<file path="src/rtl/ctrl_mc_param.sv">
// rtl/ctrl_mc_param.sv - parametrised multicycle control unit
// Moore-style decode of estado qualified by opcode, zero, mem_ready and stack flags.

module ctrl_mc_param #(
   parameter int OPW         = 6,
   parameter int FW          = 6,
   parameter int MEM_WAIT    = 1,
   parameter int HALT_RESUME = 1,
   parameter int CNT_W       = 16
) (
   input  logic             clk,
   input  logic             reset,
   input  logic [OPW-1:0]   opcode,
   input  logic             zero,
   input  logic             enter,
   input  logic             mem_ready,
   input  logic             stk_full,
   input  logic             stk_empty,
   output logic [3:0]       estado,
   output logic             EscrevePC,
   output logic             EscreveRI,
   output logic             EscreveReg,
   output logic             EscreveMem,
   output logic             controleOUT,
   output logic             push,
   output logic             pop,
   output logic             mem_req,
   output logic             SelMuxMem,
   output logic             SelMuxReg1,
   output logic             SelMuxReg2,
   output logic             SelMuxUlaA,
   output logic             SelMuxIn,
   output logic [1:0]       SelMuxUlaB,
   output logic [1:0]       SelMuxPC,
   output logic [1:0]       OpULA,
   output logic             erro,
   output logic [CNT_W-1:0] instr_cnt
);

   if (OPW < 5 || FW < 1) begin : g_param_check
      $error("ctrl_mc_param: OPW must hold the ISA codes and FW must be non-zero");
   end

   typedef enum logic [3:0] {
      S_FETCH     = 4'd0,
      S_DECODE    = 4'd1,
      S_ADDR      = 4'd2,
      S_MEM_RD    = 4'd3,
      S_MEM_WB    = 4'd4,
      S_MEM_WR    = 4'd5,
      S_EXEC_R    = 4'd6,
      S_WB        = 4'd7,
      S_BR_ADDR   = 4'd8,
      S_JUMP      = 4'd9,
      S_BR_COMMIT = 4'd10,
      S_EXEC_I    = 4'd11,
      S_IN_WAIT   = 4'd12,
      S_IN_WB     = 4'd13,
      S_HALT      = 4'd14,
      S_UNUSED    = 4'd15
   } state_t;

   localparam logic [OPW-1:0]   OP_R   = OPW'('h00);
   localparam logic [OPW-1:0]   OP_BEQ = OPW'('h0A);
   localparam logic [OPW-1:0]   OP_BGT = OPW'('h0D);
   localparam logic [OPW-1:0]   OP_STI = OPW'('h0E);
   localparam logic [OPW-1:0]   OP_LDI = OPW'('h0F);
   localparam logic [OPW-1:0]   OP_STR = OPW'('h10);
   localparam logic [OPW-1:0]   OP_LDR = OPW'('h11);
   localparam logic [OPW-1:0]   OP_HLT = OPW'('h12);
   localparam logic [OPW-1:0]   OP_IN  = OPW'('h13);
   localparam logic [OPW-1:0]   OP_OUT = OPW'('h14);
   localparam logic [OPW-1:0]   OP_JMP = OPW'('h15);
   localparam logic [OPW-1:0]   OP_JAL = OPW'('h16);
   localparam logic [OPW-1:0]   OP_JST = OPW'('h17);
   localparam logic [CNT_W-1:0] CNT_MAX = '1;

   state_t           r_state;
   state_t           w_next;
   logic             r_erro;
   logic             r_enter_q;
   logic [CNT_W-1:0] r_cnt;
   logic             w_fault;
   logic             w_rdy;
   logic             w_enter_rise;
   logic             w_is_br;
   logic             w_is_load;
   logic             w_is_store;
   logic             w_is_imm_mem;

   assign w_rdy        = (MEM_WAIT != 0) ? mem_ready : 1'b1;
   assign w_enter_rise = enter & ~r_enter_q;
   assign w_is_br      = (opcode >= OP_BEQ) && (opcode <= OP_BGT);
   assign w_is_load    = (opcode == OP_LDI) || (opcode == OP_LDR);
   assign w_is_store   = (opcode == OP_STI) || (opcode == OP_STR);
   assign w_is_imm_mem = (opcode == OP_STI) || (opcode == OP_LDI);

   assign estado    = r_state;
   assign erro      = r_erro;
   assign instr_cnt = r_cnt;

   always_ff @(posedge clk or posedge reset) begin
      if (reset) begin
         r_state   <= S_FETCH;
         r_erro    <= 1'b0;
         r_enter_q <= 1'b0;
         r_cnt     <= '0;
      end else begin
         r_state   <= w_next;
         r_erro    <= r_erro | w_fault;
         r_enter_q <= enter;
         if (r_state == S_DECODE && r_cnt != CNT_MAX) begin
            r_cnt <= r_cnt + CNT_W'(1);
         end
      end
   end

   always_comb begin
      w_next      = r_state;
      w_fault     = 1'b0;
      EscrevePC   = 1'b0;
      EscreveRI   = 1'b0;
      EscreveReg  = 1'b0;
      EscreveMem  = 1'b0;
      controleOUT = 1'b0;
      push        = 1'b0;
      pop         = 1'b0;
      mem_req     = 1'b0;
      SelMuxMem   = 1'b0;
      SelMuxReg1  = 1'b0;
      SelMuxReg2  = 1'b0;
      SelMuxUlaA  = 1'b0;
      SelMuxIn    = 1'b0;
      SelMuxUlaB  = 2'b00;
      SelMuxPC    = 2'b00;
      OpULA       = 2'b00;
      case (r_state)
         S_FETCH: begin
            // Reset forces FETCH, so EscreveRI is the only enable that must be masked
            mem_req    = 1'b1;
            EscreveRI  = w_rdy & ~reset;
            SelMuxUlaB = 2'b01;
            OpULA      = 2'b01;
            SelMuxIn   = 1'b1;
            if (w_rdy) w_next = S_DECODE;
         end
         S_DECODE: begin
            EscrevePC   = (opcode != OP_HLT);
            SelMuxUlaB  = 2'b01;
            controleOUT = (opcode == OP_OUT);
            if (opcode == OP_OUT)                        w_next = S_FETCH;
            else if (opcode == OP_IN)                    w_next = S_IN_WAIT;
            else if (w_is_load || w_is_store)            w_next = S_ADDR;
            else if (opcode == OP_R)                     w_next = S_EXEC_R;
            else if (w_is_br)                            w_next = S_BR_ADDR;
            else if (opcode == OP_JMP || opcode == OP_JAL) w_next = S_JUMP;
            else if (opcode == OP_JST)                   w_next = S_BR_COMMIT;
            else if (opcode == OP_HLT)                   w_next = S_HALT;
            else                                         w_next = S_EXEC_I;
         end
         S_ADDR: begin
            SelMuxMem  = 1'b1;
            SelMuxUlaA = 1'b1;
            SelMuxUlaB = 2'b11;
            OpULA      = w_is_imm_mem ? 2'b11 : 2'b01;
            w_next     = w_is_load ? S_MEM_RD : S_MEM_WR;
         end
         S_MEM_RD: begin
            mem_req    = 1'b1;
            SelMuxMem  = 1'b1;
            SelMuxReg2 = 1'b1;
            if (w_rdy) w_next = S_MEM_WB;
         end
         S_MEM_WB: begin
            EscreveReg = 1'b1;
            SelMuxMem  = 1'b1;
            SelMuxReg2 = 1'b1;
            w_next     = S_FETCH;
         end
         S_MEM_WR: begin
            // Write strobe is held through wait cycles; memory commits on the rdy cycle
            mem_req    = 1'b1;
            EscreveMem = 1'b1;
            SelMuxMem  = 1'b1;
            SelMuxUlaA = 1'b1;
            OpULA      = 2'b11;
            if (w_rdy) w_next = S_FETCH;
         end
         S_EXEC_R: begin
            SelMuxReg1 = 1'b1;
            SelMuxUlaA = 1'b1;
            w_next     = S_WB;
         end
         S_WB: begin
            EscreveReg = 1'b1;
            SelMuxUlaA = 1'b1;
            if (opcode == OP_R) begin
               SelMuxReg1 = 1'b1;
               SelMuxUlaB = 2'b00;
            end else begin
               SelMuxUlaB = 2'b11;
            end
            w_next = S_FETCH;
         end
         S_BR_ADDR: begin
            SelMuxPC   = 2'b01;
            SelMuxUlaA = 1'b1;
            w_next     = S_BR_COMMIT;
         end
         S_JUMP: begin
            SelMuxUlaA = 1'b1;
            SelMuxUlaB = 2'b11;
            OpULA      = 2'b11;
            if (opcode == OP_JAL && stk_full) begin
               w_fault = 1'b1;
               w_next  = S_HALT;
            end else begin
               EscrevePC = 1'b1;
               push      = (opcode == OP_JAL);
               w_next    = S_FETCH;
            end
         end
         S_BR_COMMIT: begin
            OpULA  = 2'b11;
            w_next = S_FETCH;
            if (opcode == OP_JST) begin
               SelMuxPC = 2'b11;
               if (stk_empty) begin
                  w_fault = 1'b1;
                  w_next  = S_HALT;
               end else begin
                  EscrevePC = 1'b1;
                  pop       = 1'b1;
               end
            end else begin
               EscrevePC = zero;
               SelMuxPC  = 2'b10;
            end
         end
         S_EXEC_I: begin
            SelMuxUlaA = 1'b1;
            SelMuxUlaB = 2'b11;
            w_next     = S_WB;
         end
         S_IN_WAIT: begin
            SelMuxIn = 1'b1;
            if (w_enter_rise) w_next = S_IN_WB;
         end
         S_IN_WB: begin
            EscreveReg = 1'b1;
            SelMuxIn   = 1'b1;
            SelMuxReg2 = 1'b1;
            w_next     = S_FETCH;
         end
         S_HALT: begin
            if (HALT_RESUME != 0 && !r_erro && w_enter_rise) w_next = S_FETCH;
         end
         default: begin
            w_next = S_FETCH;
         end
      endcase
   end

endmodule

</file>
<file path="config.mk">
export PLATFORM = asap7
export DESIGN_NAME = ctrl_mc_param
export DESIGN_NICKNAME = d
export VERILOG_FILES = /design/src/rtl/ctrl_mc_param.sv
export SDC_FILE = /design/constraint.sdc
export NUM_CORES = 1
export LEC_CHECK = 0
export ABC_AREA = 1
export BUFFER_PORTS_ARGS = -buffer_cell BUFx2_ASAP7_75t_R
export CORE_MARGIN = 2
export CORE_UTILIZATION = 54
export CORNER = TC
export DETAILED_ROUTE_END_ITERATION = 6
export PLACE_DENSITY_LB_ADDON = 0.2
export SETUP_SLACK_MARGIN = 30.0
export SYNTH_ARGS = -nofsm -noshare
export SYNTH_HDL_FRONTEND = slang
export SYNTH_SLANG_ARGS = --single-unit
</file>
<file path="constraint.sdc">
# times in ps, capacitances in fF
create_clock -name clk -period 630 [get_ports clk]
set_input_delay 126 -clock clk [delete_from_list [all_inputs] [get_ports clk]]
set_output_delay 126 -clock clk [all_outputs]
set_load 5 [all_outputs]
</file>
<file path="asap7_excerpts/config.mk">
# Excerpt of asap7/config.mk
# The design's config.mk overrides what is set with ?=.
export DONT_USE_CELLS          = *x1p*_ASAP7* *xp*_ASAP7*
export DONT_USE_CELLS          += SDF* ICG*
export IO_PLACER_H             ?= M4
export IO_PLACER_V             ?= M5
export PLACE_DENSITY ?= 0.60
export MIN_ROUTING_LAYER       ?= M2
export MIN_CLK_ROUTING_LAYER   ?= M4
export MAX_ROUTING_LAYER       ?= M7
</file>
<file path="asap7_excerpts/tech.lef">
# Excerpt of asap7/lef/asap7_tech_1x_201209.lef
LAYER M2
  TYPE ROUTING ;
  DIRECTION HORIZONTAL ;
  WIDTH 0.018 ;
  PITCH 0.045 0.036 ;
END M2
LAYER M3
  TYPE ROUTING ;
  DIRECTION VERTICAL ;
  PITCH 0.036 ;
  WIDTH 0.018 ;
END M3
LAYER M4
  TYPE ROUTING ;
  DIRECTION HORIZONTAL ;
  PITCH 0.048 ;
  WIDTH 0.024 ;
END M4
LAYER M5
  TYPE ROUTING ;
  DIRECTION VERTICAL ;
  PITCH 0.048 ;
  WIDTH 0.024 ;
END M5
LAYER M6
  TYPE ROUTING ;
  DIRECTION HORIZONTAL ;
  PITCH 0.064 ;
  WIDTH 0.032 ;
END M6
LAYER M7
  TYPE ROUTING ;
  DIRECTION VERTICAL ;
  PITCH 0.064 ;
  WIDTH 0.032 ;
  TYPE ROUTING ;
  DIRECTION VERTICAL ;
END M7
# Excerpt of asap7/lef/asap7sc7p5t_28_R_1x_220121a.lef
SITE asap7sc7p5t
  CLASS CORE ;
  SIZE 0.054 BY 0.270 ;
END asap7sc7p5t
</file>
<file path="asap7_excerpts/setRC.tcl">
# Excerpt of asap7/setRC.tcl
# kohm/um and fF/um, for estimates until the routed wires are extracted.
set_layer_rc -layer M2 -resistance 4.62311E-02 -capacitance 1.84542E-01
set_layer_rc -layer M3 -resistance 3.63251E-02 -capacitance 1.53955E-01
set_layer_rc -layer M4 -resistance 2.03083E-02 -capacitance 1.89434E-01
set_layer_rc -layer M5 -resistance 1.93005E-02 -capacitance 1.71593E-01
set_layer_rc -layer M6 -resistance 1.18619E-02 -capacitance 1.76146E-01
set_layer_rc -layer M7 -resistance 1.25311E-02 -capacitance 1.47030E-01
set_wire_rc -signal -resistance 3.23151E-02 -capacitance 1.73323E-01
set_wire_rc -clock -resistance 5.13971E-02 -capacitance 1.44549E-01
</file>
<file path="asap7_excerpts/cells.lib">
/* Excerpt of the cell library that the flow read, with its values unchanged. It holds, for a
   selection of cell families, the type with the most total area after synthesis (run 1). Some cells
   of the worst setup path after synthesis (run 1) are included. Delay tables are given for some
   arcs of that path, cut to the rows and columns near its slews and loads. The other tables are
   samples, cut to their first index points. All files have the units and conditions of the first.
   Other cells, attributes and tables are omitted. */
/* asap7/lib/NLDM/asap7sc7p5t_INVBUF_RVT_TT_nldm_220122.lib.gz */
library (asap7sc7p5t_INVBUF_RVT_TT_nldm_211120) {
  delay_model : table_lookup;
  capacitive_load_unit (1,ff);
  leakage_power_unit : "1pW";
  time_unit : "1ps";
  voltage_unit : "1V";
  nom_temperature : 25;
  nom_voltage : 0.7;
  operating_conditions (PVT_0P7V_25C) {
    process : 1;
    temperature : 25;
    voltage : 0.7;
  }
  lu_table_template (delay_template_7x7_x1) {
    variable_1 : input_net_transition;
    variable_2 : total_output_net_capacitance;
  }
  cell (BUFx2_ASAP7_75t_R) {
    area : 0.0729;
    pin (Y) {
      direction : output;
      function : "A";
      max_capacitance : 92.16;
      timing () {
        related_pin : "A";
        timing_sense : positive_unate;
        timing_type : combinational;
        cell_rise (delay_template_7x7_x1) {
          index_1 ("5, 10");
          index_2 ("1.44, 2.88, 5.76");
          values ( \
            "17.1391, 20.4947, 26.5415", \
            "18.9382, 22.2233, 28.3809" \
          );
        }
      }
    }
    pin (A) {
      direction : input;
      capacitance : 0.534279;
    }
  }
}
/* asap7/lib/NLDM/asap7sc7p5t_SEQ_RVT_TT_nldm_220123.lib */
library (asap7sc7p5t_SEQ_RVT_TT_nldm_220123) {
  power_lut_template (passive_power_template_7x1) {
    variable_1 : input_transition_time;
  }
  cell (DFFASRHQNx1_ASAP7_75t_R) {
    area : 0.37908;
    leakage_power () {
      value : 288.555;
    }
    pin (QN) {
      direction : output;
      function : "IQN";
      max_capacitance : 46.08;
    }
    pin (CLK) {
      direction : input;
      capacitance : 0.462899;
      internal_power () {
        when : "(!D * !RESETN * !SETN * !QN)";
        rise_power (passive_power_template_7x1) {
          index_1 ("5, 10, 20");
          values ( \
            "0.267014, 0.264108, 0.259228" \
          );
        }
      }
    }
    pin (D) {
      direction : input;
      capacitance : 0.561679;
    }
    pin (RESETN) {
      direction : input;
      capacitance : 0.73979;
    }
    pin (SETN) {
      direction : input;
      capacitance : 1.07945;
    }
    ff (IQN,IQNN) {
      clear : "!SETN";
      clocked_on : "CLK";
      next_state : "!D";
      preset : "!RESETN";
    }
  }
}
/* asap7/lib/NLDM/asap7sc7p5t_SIMPLE_RVT_TT_nldm_211120.lib.gz */
library (asap7sc7p5t_SIMPLE_RVT_TT_nldm_211120) {
  lu_table_template (delay_template_7x7_x1) {
    variable_1 : input_net_transition;
    variable_2 : total_output_net_capacitance;
  }
  power_lut_template (power_template_7x7_x1) {
    variable_1 : input_transition_time;
    variable_2 : total_output_net_capacitance;
  }
  cell (AND3x1_ASAP7_75t_R) {
    area : 0.08748;
    pin (Y) {
      direction : output;
      function : "(A * B * C)";
      max_capacitance : 46.08;
      timing () {
        related_pin : "A";
        timing_sense : positive_unate;
        timing_type : combinational;
        cell_rise (delay_template_7x7_x1) {
          index_1 ("10, 20, 40, 80");
          index_2 ("5.76, 11.52");
          values ( \
            "45.264, 68.1175", \
            "48.0587, 70.9473", \
            "53.1461, 75.9972", \
            "60.032, 83.1851" \
          );
        }
      }
    }
    pin (A) {
      direction : input;
      capacitance : 0.589755;
    }
    pin (B) {
      direction : input;
      capacitance : 0.553015;
    }
    pin (C) {
      direction : input;
      capacitance : 0.55229;
    }
  }
  cell (NAND2x1_ASAP7_75t_R) {
    area : 0.08748;
    leakage_power () {
      value : 91.2355;
    }
    pin (Y) {
      direction : output;
      function : "(!A) + (!B)";
      max_capacitance : 46.08;
      timing () {
        related_pin : "A";
        timing_sense : negative_unate;
        timing_type : combinational;
        cell_rise (delay_template_7x7_x1) {
          index_1 ("20, 40, 80");
          index_2 ("2.88, 5.76, 11.52");
          values ( \
            "24.5881, 36.0576, 58.8838", \
            "32.1452, 43.7216, 66.2966", \
            "43.9521, 58.3469, 81.6269" \
          );
        }
        cell_fall (delay_template_7x7_x1) {
          index_1 ("20, 40");
          index_2 ("0.72, 1.44, 2.88");
          values ( \
            "10.6367, 13.1409, 17.5877", \
            "13.2224, 16.3091, 21.5071" \
          );
        }
      }
    }
    pin (A) {
      direction : input;
      capacitance : 0.990183;
    }
    pin (B) {
      direction : input;
      capacitance : 0.990331;
    }
  }
  cell (NOR2x1_ASAP7_75t_R) {
    area : 0.08748;
    leakage_power () {
      value : 82.0628;
    }
    pin (Y) {
      direction : output;
      function : "(!A * !B)";
      max_capacitance : 46.08;
      timing () {
        related_pin : "A";
        timing_sense : negative_unate;
        timing_type : combinational;
        cell_fall (delay_template_7x7_x1) {
          index_1 ("40, 80");
          index_2 ("0.72, 1.44, 2.88");
          values ( \
            "18.1092, 21.9899, 28.065", \
            "24.4864, 29.4085, 37.7984" \
          );
        }
      }
      internal_power () {
        related_pin : "B";
        rise_power (power_template_7x7_x1) {
          index_1 ("5, 10");
          index_2 ("0.72, 1.44");
          values ( \
            "0.228081, 0.232551", \
            "0.22085, 0.227728" \
          );
        }
      }
    }
    pin (A) {
      direction : input;
      capacitance : 1.00136;
    }
    pin (B) {
      direction : input;
      capacitance : 1.01718;
    }
  }
  cell (NOR3x1_ASAP7_75t_R) {
    area : 0.16038;
    pin (Y) {
      direction : output;
      function : "(!A * !B * !C)";
      max_capacitance : 46.08;
      timing () {
        related_pin : "C";
        timing_sense : negative_unate;
        timing_type : combinational;
        cell_rise (delay_template_7x7_x1) {
          index_1 ("10, 20, 40");
          index_2 ("2.88, 5.76");
          values ( \
            "22.1315, 33.496", \
            "24.5645, 35.9626", \
            "28.55, 40.202" \
          );
        }
      }
    }
    pin (A) {
      direction : input;
      capacitance : 1.31584;
    }
    pin (B) {
      direction : input;
      capacitance : 1.27821;
    }
    pin (C) {
      direction : input;
      capacitance : 1.2352;
    }
  }
}
</file>
# After elaboration in Yosys (flattened, before gate mapping)
# Index checks and enable logic that the tools add are counted.
# totals
regBits	22
latch_bits	0
mem_bits_rw	0
romBits	0
input_bits	13
out_inout_bits	40
mem_count	0
# op_classes
n_addsub	1
mul	0
div_mod_pow	0
n_lt_le_gt_ge	2
eq_ne	31
shifts	0
n_mux	47
bitwise_logic	5
n_reduce_logical	23
# op_table
cell	n
$eq 6x5->1 const B	8
$mux 4	12
$pmux 4 s11	1
$eq 4x4->1 const B	7
$mux 1	21
$reduce_or 3->1	6
$add 16x1->16 const B	1
$eq 4x3->1 const B	4
$ne 16x16->1 const B	1
$mux 3	5
$eq 6x4->1 const B	2
$pmux 2 s3	2
$ne 2x2->1 const B	5
$eq 4x2->1 const B	2
$reduce_or 7->1	1
$ge 6x4->1 const B	1
$le 6x4->1 const B	1
$logic_not 6->1	1
$ne 6x5->1 const B	1
$logic_or 1x1->1	5
$reduce_and 5->1	1
$eq 4x1->1 const B	1
$logic_and 1x1->1	4
$logic_not 4->1	1
other kinds (10)	15

# Depth between registers and ports, before layout
# Gate-level depths: netlist (run 1).
# depth
word_depth	10
depth_mapped	9
ltp_nobuf	9

# Worst setup path before layout (run 1)
# OpenSTA, ideal clock, no wires.
# synth_timing
path_type	input-to-output
from	in opcode[1]
to	out EscrevePC
arrival_time_ps	300.0
t_required_ps	504.0
path_slack_ps	204.0
stages	6
n_path_buf	1
cell_sequence	BUFx2 -> NAND2x1 -> NOR3x1 -> AND3x1 -> NOR2x1 -> NAND2x1
# synth_between
elab_chain_cells	4
elab_cells_between_ends	7
classes_between	3 x eq/ne; 3 x mux; 1 x reduce/logical
# synth_rtl
element	line	rtl
start: declaration	13	input logic [OPW-1:0] opcode,
$eq 6x5->1	214	if (opcode == OP_JAL && stk_full) begin
$logic_and 1x1->1	214	
$mux 1	214	
$pmux 1 s3 (*)	137	case (r_state)
end: declaration	20	output logic EscrevePC,
# Every way passes the cells marked *; elsewhere a longest branch is shown, timed or not.

# Final worst setup path (run 1)
# layout_timing
from	reg r_state[1], in the netlist estado[1]
to	out SelMuxUlaB[0]
# layout_between
elab_chain_cells	3
elab_cells_between_ends	9
classes_between	5 x eq/ne; 1 x mux; 3 x reduce/logical
# layout_rtl
element	line	rtl
start: declaration	78	state_t r_state;
start signal: assignment	109	r_state <= w_next;
$eq 4x4->1 (tied with other cells)	137	
$reduce_or 3->1 (no line) or $reduce_or 2->1 (tied branches)	-	
$pmux 2 s3 (*)	137	
end: declaration	33	output logic [1:0] SelMuxUlaB,
# Marked as above.

# The excerpt's cells in the synthesized netlist (run 1)
# synth_cells_by_type
cell	n	total_area_um2
DFFASRHQNx1	22	8.340
NOR2x1	33	2.887
NAND2x1	30	2.624
AND3x1	13	1.137
NOR3x1	6	0.962
BUFx2	2	0.146
types not in the excerpt (27)	140	14.157
total	246	30.254

# Cell delays on the worst setup path before layout (run 1)
# OpenSTA, ideal clock, no wires.
# synth_launch
path_type	input-to-output
input_arrival_ps	126.0
# synth_arcs
cell	arc	edge_in_out	input_transition_ps	fanout	load_fF	cell_delay_ps
BUFx2	A->Y	rise->rise	0.0	7	5.64	24.5
NAND2x1	A->Y	rise->fall	28.4	2	1.85	15.8
NOR3x1	C->Y	fall->rise	17.2	4	3.06	24.6
AND3x1	A->Y	rise->rise	36.3	2	5.96	53.0
NOR2x1	A->Y	rise->fall	57.1	1	0.95	22.2
NAND2x1	A->Y	fall->rise	22.3	1	5.00	33.9
# synth_path_end
arrival_time_ps	300.0
t_required_ps	504.0
path_slack_ps	204.0

==> results by group, run 1 <==
Outcome
  – Run status: completed

Global routing
  – Total GRT Usage: 5.470%
  – Vias in the first global route: 1,987
  – First-pass GRT wire length: 975 um
  – Global route total overflow: 0
  – Largest net degree at the start of global routing: 24

Clock tree
  – Root Buffer: BUFx2
  – CTS tree: done
  – Cts repair resizes: 0
  – Hold buffers post-CTS: 0
  – Depth of the CTS H-tree: 1
  – Max clock buf depth: 2
  – CTS clock-pin slew for the worst setup and hold paths: 40 ps
  – Post-CTS setup buffer count: 0
  – Worst-Skew Late Latency: 50 ps
  – Num CTS Buffers: 3
  – Clock sink count: 22

Setup path
  – WP buf/inv: 1
  – Register-to-Register Path Depth: 6
  – Worst setup EP type: primary output
  – Critical Path Start Type: flip-flop
  – R2R Setup Slk: 306 ps
  – Worst Path Max Fanout: 9
  – Worst setup path category: reg2out
  – R2R Path Start: instr_cnt[0]$_DFFE_PP0P_
  – CP peak stage delay: 106 ps
  – CP Launch Point: estado[1]$_DFFE_PP0P_
  – Critical-path top delay cell: DFFASRHQNx1
  – WP data required: 504 ps
  – CP delay by family, top: flip-flops
  – Worst r2r dst: instr_cnt[0]$_DFFE_PP0P_
  – Worst EP arrival: 347 ps
  – Crit-path cells: NOR2x1 > AND2x2 > AO21x1 > AO21x1 > AO21x1 > BUFx2
  – Most used cell, CP: AO21x1

STA
  – Hold Vio Cnt, Final: 0
  – F_max: 2112 MHz
  – Max-slew violation count: 0
  – Setup Skew: 4.918 ps
  – Setup_tns: 0 ps
  – RSZ-0062 raised after global routing: false
  – Headroom to the max-slew limit: 62.59%
  – Tcrit/Tclk final: 75.14%
  – Worst-Margin Slew: 119.7 ps
  – Endpoints failing setup: 0
  – Min Tclk post-route: 473.4 ps

Placement
  – DP HPWL: 497.6 um
  – Placed cell area: 36.01 sq um
  – Global placement routability congestion: 0.5609
  – Port bufs: 52

Yosys
  – Yosys cell types: 33
  – Syn avg cell area: 0.1230 sq um
  – Post-synth top area share: 27.57%
  – Cell area after synthesis: 30.25 sq um
  – Top post-synthesis cells by area: DFFASRHQNx1, NOR2x1, NAND2x1
  – Cell with the most instances after synthesis: NOR2x1
  – Area leader, netlist: DFFASRHQNx1
  – Post-synthesis sequential area ratio: 27.57%
  – Yosys reg bits: 22
  – Most frequent cells after synthesis: NOR2x1, NAND2x1, INVx1, DFFASRHQNx1, AO21x1
  – YS warnings: 1
  – Synth Flop Type: DFFASRHQNx1
  – Post-Syn Instances: 246
  – Async set-or-reset flop fraction in the synthesized netlist: 100.0%

Layout
  – Post-layout util: 67.32%
  – Nets@finish: 332
  – N_diodes: 0
  – Share of cells above drive strength 1: 35.22%
  – Layout area overhead: 20.00%
  – Post-route cell area: 36.30 sq um

Floorplan
  – Row Count: 27
  – IO Pins: 53
  – Die area: 131.9 sq um
  – Initial Utilization: 56.10%
  – DIE WIDTH: 11.48 um
  – Die Ht: 11.48 um
  – CORE AREA: 53.93 sq um

Power
  – VDD IR max: 0.001740 V
  – PwrDens: 7774 mW/mm^2
  – Leakage: 28.26 nW

Hold path
  – Endpoint, Worst Hold: instr_cnt[6]$_DFFE_PP0P_
  – Hold wc startpoint: instr_cnt[6]$_DFFE_PP0P_
  – Worst Hold Class: reg2reg
  – Hold path depth: 1

Flow run
  – Max-cap violations: 0

Routing
  – Wire length on M3: 280 um
  – Drt pass-1 iters: 2
  – WL/cell: 1.597 um
  – Vias: 2,183
  – Iteration-0 DRC Markers: 88
  – ANT nets after route: 0
  – DRT Wirelength: 594 um
  – DR DRC count: 0
  – Vias per cell: 5.868
  – M2 WL: 253 um
  – M4 WL post-DR: 48 um
area by class of cell:
class	instances	area (sq um)
multi-input combinational	175	19.06
fill	333	17.63
sequential	22	8.340
timing repair buffer	53	3.878
inverter	42	2.202
tap	54	1.575
tie	22	0.9623
clock buffer	3	0.2187
clock inverter	1	0.07290
logic make-up (layout without fill, tap and decap cells):
family / after synthesis / after routing / share of synthesized area [%]
xor gates and xnor gates: 11 / 11 / 5.831
DFF: 22 / 22 / 27.57
and+or+nand+nor: 119 / 119 / 40.96
buffers and inverters: 48 / 99 / 9.301
AOI/OAI and AO/OA: 45 / 45 / 16.19
other: 1 / 22 / 0.1446
per-stage QoR:
step | setup WS [ps] | hold slack, ps | power (mW) | instances
floorplan | 204.0 | 62.50 | 0.2289 | 267
global placement | 190.5 | 64.98 | 0.2649 | 368
detailed placement | 187.9 | 66.89 | 0.2657 | 368
CTS | 159.7 | 64.04 | 0.2845 | 372
global route | 146.2 | 67.73 | 0.2940 | 372
finish | 156.6 | 62.94 | 0.2822 | 372
cell usage in the layout, fill, tap and decap left out:
| cell | n |
|---|---|
| AND4x1 | 1 |
| OA211x2 | 1 |
| AOI22x1 | 1 |
| AO21x1 | 15 |
| DFFASRHQNx1 | 22 |
| NAND2x2 | 3 |
| OAI21x1 | 14 |
| NOR3x1 | 6 |
| NOR2x2 | 5 |
| BUFx2 | 55 |
| TIEHIx1 | 22 |
| INVx1 | 26 |
| AOI21x1 | 10 |
| AND4x2 | 1 |
| OR3x1 | 4 |
| INVx2 | 12 |
| AND2x4 | 2 |
| XOR2x2 | 10 |
| AND2x2 | 10 |
| OAI22x1 | 1 |
| INVx3 | 4 |
| XNOR2x2 | 1 |
| NAND3x1 | 7 |
| OR2x2 | 2 |
| AOI211x1 | 1 |
| NAND3x2 | 2 |
| NAND2x1 | 30 |
| INVx8 | 1 |
| NOR2x1 | 33 |
| AND3x1 | 13 |
| OA21x2 | 2 |
| BUFx3 | 1 |
sequential cells by signal, summed over array words and instances (netlist names):
| register | cells |
|---|---|
| r_enter_q | 1 |
| estado | 4 |
| instr_cnt | 16 |
| erro | 1 |
report_power, final:
group | internal (mW) | switching [mW] | total [mW]
Combinational | 0.0730 | 0.131 | 0.204
Clock | 0.00563 | 0.0138 | 0.0194
Sequential | 0.0421 | 0.0170 | 0.0591
worst max-delay path by stage:
stage	end	slack [ps]	depth (start not counted)
finish	SelMuxUlaB[0]	157	6
detailed placement	EscrevePC	188	9
floorplan	EscrevePC	204	6
global placement	EscrevePC	191	9
CTS	SelMuxUlaB[0]	160	6
global route	SelMuxUlaB[0]	146	6
layer usage:
| metal | up-vias | share of wire (%) | global-route usage [%] |
|---|---|---|---|
| M7 | - | 0 | 0 |
| M6 | 0 | 0 | 0 |
| M5 | 0 | 2.0 | 0.8282 |
| M4 | 28 | 8.1 | 2.149 |
| M3 | 100 | 47 | 10.43 |
| M2 | 1162 | 43 | 13.08 |
| M1 | 893 | - | - |
No activity file was read; power rests on OpenSTA's default activity.
==> run 2: changes to the inputs <==
- CORE_UTILIZATION: 54 -> 50
- clock period: 630 -> 410 ps (I/O delays scaled with it)
==> run 2 against run 1 <==
Die area up 5.2%. Sequential cell count unchanged. Combinational power up 91%. Register-to-register slack worse by 220 ps. Count of clock-buffer cells in the layout unchanged. Setup slack worse by 130 ps. Core utilization down 0.23 points. Sequential share of layout area down 1.7 points. Sequential power up 38%. Final cell count up 7.5%. Critical path type unchanged. Critical endpoint unchanged.
==> results by group, run 2 (synthesized netlist as in run 1, its figures left out) <==
Outcome
  – Run status: completed (unchanged)

Floorplan
  – Die area: 138.7 sq um (was 131.9 sq um)
  – Die Ht: 11.78 um (was 11.48 um)
  – DIE WIDTH: 11.78 um (was 11.48 um)
  – Initial Utilization: 51.82% (was 56.10%)
  – CORE AREA: 58.38 sq um (was 53.93 sq um)
  – Row Count: 28 (was 27)
  – IO Pins: 53 (unchanged)

Global routing
  – Largest net degree at the start of global routing: 23 (was 24)
  – Total GRT Usage: 5.727% (was 5.470%)
  – First-pass GRT wire length: 1034 um (was 975 um)
  – Vias in the first global route: 2,193 (was 1,987)
  – Global route total overflow: 0 (unchanged)

Setup path
  – Worst setup EP type: primary output (unchanged)
  – Worst EP arrival: 302 ps (was 347 ps)
  – R2R Setup Slk: 84 ps (was 306 ps)
  – Register-to-Register Path Depth: 8 (was 6)
  – Critical Path Start Type: flip-flop (unchanged)
  – WP data required: 328 ps (was 504 ps)
  – Worst Path Max Fanout: 2 (was 9)
  – CP Capture Point: SelMuxUlaB[0] (unchanged)
  – Worst setup path category: reg2out (unchanged)
  – Worst r2r dst: instr_cnt[0]$_DFFE_PP0P_ (unchanged)
  – R2R Path Start: estado[2]$_DFFE_PP0P_ (was instr_cnt[0]$_DFFE_PP0P_)
  – CP Launch Point: estado[2]$_DFFE_PP0P_ (was estado[1]$_DFFE_PP0P_)

Placement
  – DP HPWL: 524.4 um (was 497.6 um)
  – Port bufs: 52 (unchanged)
  – Global placement routability congestion: 0.5784 (was 0.5609)

STA
  – Headroom to the max-slew limit: 63.59% (was 62.59%)
  – Hold Vio Cnt, Final: 0 (unchanged)
  – RSZ-0062 raised after global routing: true (was false)
  – Worst-Margin Slew: 116.5 ps (was 119.7 ps)
  – Setup Skew: 6.118 ps (was 4.918 ps)
  – Setup_tns: 0 ps (unchanged)
  – F_max: 2605 MHz
  – Endpoints failing setup: 0 (unchanged)
  – Max-slew violation count: 0 (unchanged)
  – Final hold slack: 27.26 ps (was 62.94 ps)
  – Min Tclk post-route: 383.9 ps
  – Tcrit/Tclk final: 93.64%

Layout
  – Share of cells above drive strength 1: 41.28% (was 35.22%)
  – Nets@finish: 358 (was 332)
  – Post-layout util: 67.08% (was 67.32%)
  – Max FFs per register: 16 (unchanged)
  – Layout area overhead: 29.45% (was 20.00%)
  – Highest-count cells in the layout ignoring fill and taps: BUFx2, NOR2x1, NAND2x1, BUFx3, INVx1 (was BUFx2, NOR2x1, NAND2x1, INVx1)
  – N_diodes: 0 (unchanged)
  – Commonest non-fill, non-tap cell in the layout: BUFx2 (unchanged)

Hold path
  – Worst Hold Class: in2reg (was reg2reg)

Power
  – PwrDens: 12,780 mW/mm^2 (was 7774 mW/mm^2)
  – Seq pwr share: 16.3% (was 20.9%)
  – VDD IR max: 0.002939 V (was 0.001740 V)
  – Net Sw Frac: 53.27% (was 57.21%)
  – Leakage: 32.55 nW (was 28.26 nW)
  – Int Pwr: 0.2339 mW (was 0.1207 mW)
  – Logic pwr share: 77.9% (was 72.2%)
  – Clock group share of total power: 5.8% (was 6.9%)
  – Switching power: 0.2667 mW (was 0.1615 mW)

Routing
  – Drt pass-1 iters: 3 (was 2)
  – Iteration-0 DRC Markers: 72 (was 88)
  – WL/cell: 1.633 um (was 1.597 um)
  – DR DRC count: 0 (unchanged)
  – Vias per cell: 5.863 (was 5.868)
  – DRT Wirelength: 653 um (was 594 um)
  – Vias: 2,345 (was 2,183)
  – ANT nets after route: 0 (unchanged)

Flow run
  – Max-cap violations: 0 (unchanged)

Clock tree
  – Worst-Skew Late Latency: 50 ps (about the same)
  – Num CTS Buffers: 3 (unchanged)
  – Max clock buf depth: 2 (unchanged)
  – Root Buffer: BUFx2 (unchanged)
  – Hold buffers post-CTS: 0 (unchanged)
  – CTS tree: done (unchanged)
  – Clock sink count: 22 (unchanged)
  – CTS clock-pin slew for the worst setup and hold paths: 42 ps (was 40 ps)
  – Depth of the CTS H-tree: 1 (unchanged)
==> run 2: changes by cell type in the layout (fill, tap and decap cells not counted) <==
| cell | previous run | this run |
|---|---|---|
| NAND2x1 | 30 | 29 |
| AND2x4 | 2 | 3 |
| NOR2x2 | 5 | 8 |
| NOR2x1 | 33 | 30 |
| NAND2x2 | 3 | 4 |
| BUFx3 | 1 | 28 |
| BUFx2 | 55 | 51 |
| BUFx6f | 0 | 3 |
| AND2x2 | 10 | 9 |
==> run 2: layout make-up <==
class / instances / area [sq um]
clock buffer: 3 / 0.2187
clock inverter: 1 / 0.07290
fill: 326 / 19.22
inverter: 42 / 2.202
multi-input combinational: 175 / 19.35
sequential: 22 / 8.340
tap: 56 / 1.633
tie: 22 / 0.9623
timing repair buffer: 79 / 6.386
==> run 2: layer usage <==
metal	vias to the layer above	wire length, um	part of all wire (%)	global-route usage, %
M1	945	-	-	-
M2	1244	257	39	12.56
M3	123	313	48	11.67
M4	33	60	9.2	2.295
M5	0	21	3.2	1.224
M6	0	0	0	0
M7	-	0	0	0
==> run 2: how the worst min path moves through the flow <==
stage               cells past startpoint                startpoint  slack, ps                       end
global placement                        1  instr_cnt[6]$_DFFE_PP0P_         65  instr_cnt[6]$_DFFE_PP0P_
finish                                  1                     enter         27       r_enter_q$_DFF_PP0_
global route                            1                     enter         23       r_enter_q$_DFF_PP0_
detailed placement                      1  instr_cnt[6]$_DFFE_PP0P_         65  instr_cnt[6]$_DFFE_PP0P_
floorplan                               1  instr_cnt[6]$_DFFE_PP0P_         62  instr_cnt[6]$_DFFE_PP0P_
CTS                                     1                     enter         26       r_enter_q$_DFF_PP0_
==> run 2: through the flow <==
| stage | power [mW] | instances | cell area, sq um | setup slack (ps) |
|---|---|---|---|---|
| 6_report | 0.5005 | 400 | 39.16 | 26.06 |
| 5_1_grt | 0.5191 | 400 | 39.16 | 16.71 |
| 4_1_cts | 0.4763 | 388 | 37.95 | 29.05 |
| 3_5_place_dp | 0.4112 | 371 | 36.16 | 52.77 |
| 3_3_place_gp | 0.4102 | 371 | 36.16 | 57.23 |
| 2_1_floorplan | 0.3517 | 267 | 31.17 | 50.56 |
==> run 2: critical path, stage by stage, from the launching register on <==
cell and delay [ps]:
DFFASRHQNx1 77, BUFx3 30, NAND2x2 13, INVx2 12, AND2x4 20, AO21x1 25
AO21x1 26, AO21x1 24, BUFx3 24
==> run 2: power groups by stage <==
stage | clock network, mW | logic (mW) | registers [mW]
after CTS | 0.0296 | 0.365 | 0.0816
final | 0.0291 | 0.390 | 0.0817
after global placement | 0 | 0.320 | 0.0898
after floorplan | 0 | 0.268 | 0.0838
after global routing | 0.0312 | 0.405 | 0.0828
after detailed placement | 0 | 0.321 | 0.0901
==> run 2: what timing repair did <==
| action | in CTS | in global routing |
|---|---|---|
| gates resized for setup | 5 | 4 |
| hold endpoints to repair | 0 | 0 |
| gates cloned | 0 | 0 |
| setup endpoints to repair | 6 | 8 |
| setup buffers | 13 | 12 |
| pin swaps | 2 | 1 |
==> run 3: changes to the inputs <==
==> constraint.sdc (replaced) <==
# times in ps, capacitances in fF
create_clock -name clk -period 330 [get_ports clk]
set_input_delay 66 -clock clk [delete_from_list [all_inputs] [get_ports clk]]
set_output_delay 66 -clock clk [all_outputs]
set_load 0.5 [all_outputs]
==> run 3 against run 2 <==
Count of clock-buffer cells in the layout unchanged. Critical endpoint unchanged. The run now ends with negative setup slack unresolved. Sequential power increased by 21%. Die area unchanged. Global-route usage decreased by 0.097 points. Design area increased by 8.4%.
==> results by group, run 3 (synthesized netlist as in run 1, its figures left out) <==
Outcome
  – Run status: complete, but fails checks (was completed)
  – Failing checks: negative setup slack

STA
  – RSZ-0062 raised after global routing: true (unchanged)
  – Endpoints failing setup: 7 (was 0)
  – Headroom to the max-slew limit: 73.53% (was 63.59%)
  – Max-slew violation count: 0 (unchanged)
  – Worst-Margin Slew: 84.70 ps (was 116.5 ps)
  – Setup_tns: -47.58 ps (was 0 ps)
  – Post-route setup slack: -16.15 ps (was 26.06 ps)
  – Min Tclk post-route: 346.1 ps
  – Setup Skew: 5.597 ps (was 6.118 ps)
  – F_max: 2889 MHz
  – Hold Vio Cnt, Final: 0 (unchanged)
  – Tcrit/Tclk final: 104.9%

Routing
  – DR DRC count: 0 (unchanged)
  – Vias: 2,465 (was 2,345)
  – Iteration-0 DRC Markers: 38 (was 72)
  – DRT Wirelength: 682 um (was 653 um)
  – Drt pass-1 iters: 4 (was 3)
  – ANT nets after route: 0 (unchanged)
  – WL/cell: 1.616 um (was 1.633 um)
  – Vias per cell: 5.841 (was 5.863)

Setup path
  – Worst Path Max Fanout: 6 (was 2)
  – Worst EP arrival: 280 ps (was 302 ps)
  – Critical Path Start Type: flip-flop (unchanged)
  – CP delay by family, top: compound AO/OA/AOI/OAI gates (was flip-flops)
  – Worst setup EP type: primary output (unchanged)
  – Critical-path top delay cell: DFFASRHQNx1 (unchanged)
  – WP buf/inv: 3 (unchanged)
  – CP peak stage delay: 68 ps (was 77 ps)
  – Most used cell, CP: AO21x1 (unchanged)
  – WP data required: 264 ps (was 328 ps)
  – Crit-path cells: BUFx6f > NAND2x2 > INVx2 > AND2x4 > AO21x1 > AO21x1 > AO21x1 > BUFx3 (was BUFx3 > NAND2x2 > INVx2 > AND2x4 > AO21x1 > AO21x1 > AO21x1 > BUFx3)
  – Worst setup path category: reg2out (unchanged)

Layout
  – Area of the multi-input gates: 19.70 sq um (was 19.35 sq um)
  – Seq. cell area: 8.340 sq um (unchanged)
  – Fill cell count: 318 (was 326)
  – Layout area overhead: 40.29% (was 29.45%)
  – Commonest non-fill, non-tap cell in the layout: BUFx3 (was BUFx2)
  – Highest-count cells in the layout ignoring fill and taps: BUFx3, BUFx2, NAND2x1, NOR2x1 (was BUFx2, NOR2x1, NAND2x1, BUFx3, INVx1)
  – Max FFs per register: 16 (unchanged)
  – N_diodes: 0 (unchanged)
  – Share of cells above drive strength 1: 46.99% (was 41.28%)
  – Nets@finish: 380 (was 358)

Clock tree
  – Max clock buf depth: 2 (unchanged)
  – Hold buffers post-CTS: 0 (unchanged)
  – CTS clock-pin slew for the worst setup and hold paths: 41 ps (was 42 ps)
  – Clock sink count: 22 (unchanged)
  – CTS tree: done (unchanged)
  – Depth of the CTS H-tree: 1 (unchanged)
  – Num CTS Buffers: 3 (unchanged)
  – Worst-Skew Late Latency: 50 ps (about the same)
  – Root Buffer: BUFx2 (unchanged)

Global routing
  – First-pass GRT wire length: 1043 um (was 1034 um)
  – Total GRT Usage: 5.630% (was 5.727%)
  – Global route total overflow: 0 (unchanged)
  – Largest net degree at the start of global routing: 23 (unchanged)
  – Vias in the first global route: 2,232 (was 2,193)

Placement
  – Port bufs: 52 (unchanged)
  – Global placement routability congestion: 0.5762 (was 0.5784)
  – DP HPWL: 518.6 um (was 524.4 um)

Power
  – Leakage: 38.85 nW (was 32.55 nW)
  – PwrDens: 14,830 mW/mm^2 (was 12,780 mW/mm^2)
  – VDD IR max: 0.003579 V (was 0.002939 V)
  – Total Power: 0.6294 mW (was 0.5005 mW)

Floorplan
  – Row Count: 28 (unchanged)
  – Die area: 138.7 sq um (unchanged)
  – CORE AREA: 58.38 sq um (unchanged)
  – DIE WIDTH: 11.78 um (unchanged)
  – IO Pins: 53 (unchanged)
  – Die Ht: 11.78 um (unchanged)
  – Initial Utilization: 51.82% (unchanged)

Flow run
  – Max-cap violations: 0 (unchanged)

Hold path
  – Worst Hold Class: in2reg (unchanged)
run 3: changes by cell type in the layout (fill, tap and decap cells not counted), sizes merged:
cell / change
BUF: +22
run 3: what timing repair did:
item                                   in CTS  in global routing
pin swaps                                  14                 13
gates resized for setup                    37                 12
setup endpoints to repair                  22                 24
setup buffers                              20                 20
endpoints found under the hold margin       0                  0
run 3: area by class of cell:
cell class / count / area share [%]
multi-input cells: 175 / 46.41
repair buffers: 101 / 21.75
flip-flops and latches: 22 / 19.65
inverters: 42 / 5.393
well taps: 56 / 3.847
tie cells: 22 / 2.267
clock buffers: 3 / 0.5153
clock inverters: 1 / 0.1718
run 3: per-layer routing:
layer | track usage [%] | share of wire (%) | wire length [um] | up-vias
M1 | - | - | - | 989
M2 | 12.87 | 39 | 266 | 1317
M3 | 11.49 | 51 | 346 | 127
M4 | 2.062 | 7.6 | 52 | 32
M5 | 0.7761 | 2.5 | 17 | 0
M6 | 0 | 0 | 0 | 0
M7 | 0 | 0 | 0 | -
run 3: final timing paths:
kind,start,end,cells past startpoint,slack [ps]
max in group asynchronous,reset,instr_cnt[6]$_DFFE_PP0P_,3,261
setup reg to reg,estado[1]$_DFFE_PP0P_,estado[3]$_DFFE_PP0P_,10,18
hold / removal,enter,r_enter_q$_DFF_PP0_,1,12
setup / recovery,estado[3]$_DFFE_PP0P_,SelMuxUlaB[0],8,-16
hold reg to reg,instr_cnt[6]$_DFFE_PP0P_,instr_cnt[6]$_DFFE_PP0P_,1,63
min in group asynchronous,reset,estado[3]$_DFFE_PP0P_,3,42
run 3: power by group:
| part | switching, mW | internal (mW) | total, mW |
|---|---|---|---|
| clock | 0.0249 | 0.0107 | 0.0357 |
| sequential | 0.0183 | 0.0803 | 0.0987 |
| combinational | 0.228 | 0.267 | 0.495 |
| total | 0.271 | 0.358 | 0.629 |
run 3: metrics by stage:
| step | worst slack, ps | hold WS, ps | std cells | util [%] | area, sq um |
|---|---|---|---|---|---|
| 2_1_floorplan | 30.65 | 55.62 | 267 | - | 31.17 |
| 3_3_place_gp | 19.30 | 65.18 | 378 | 62.99 | 36.77 |
| 3_5_place_dp | 16.28 | 66.26 | 378 | 62.99 | 36.77 |
| 4_1_cts | -23.28 | 11.26 | 402 | 68.61 | 40.05 |
| 5_1_grt | -21.95 | 10.28 | 422 | 72.70 | 42.44 |
| 6_report | -16.15 | 11.77 | 422 | 72.70 | 42.44 |
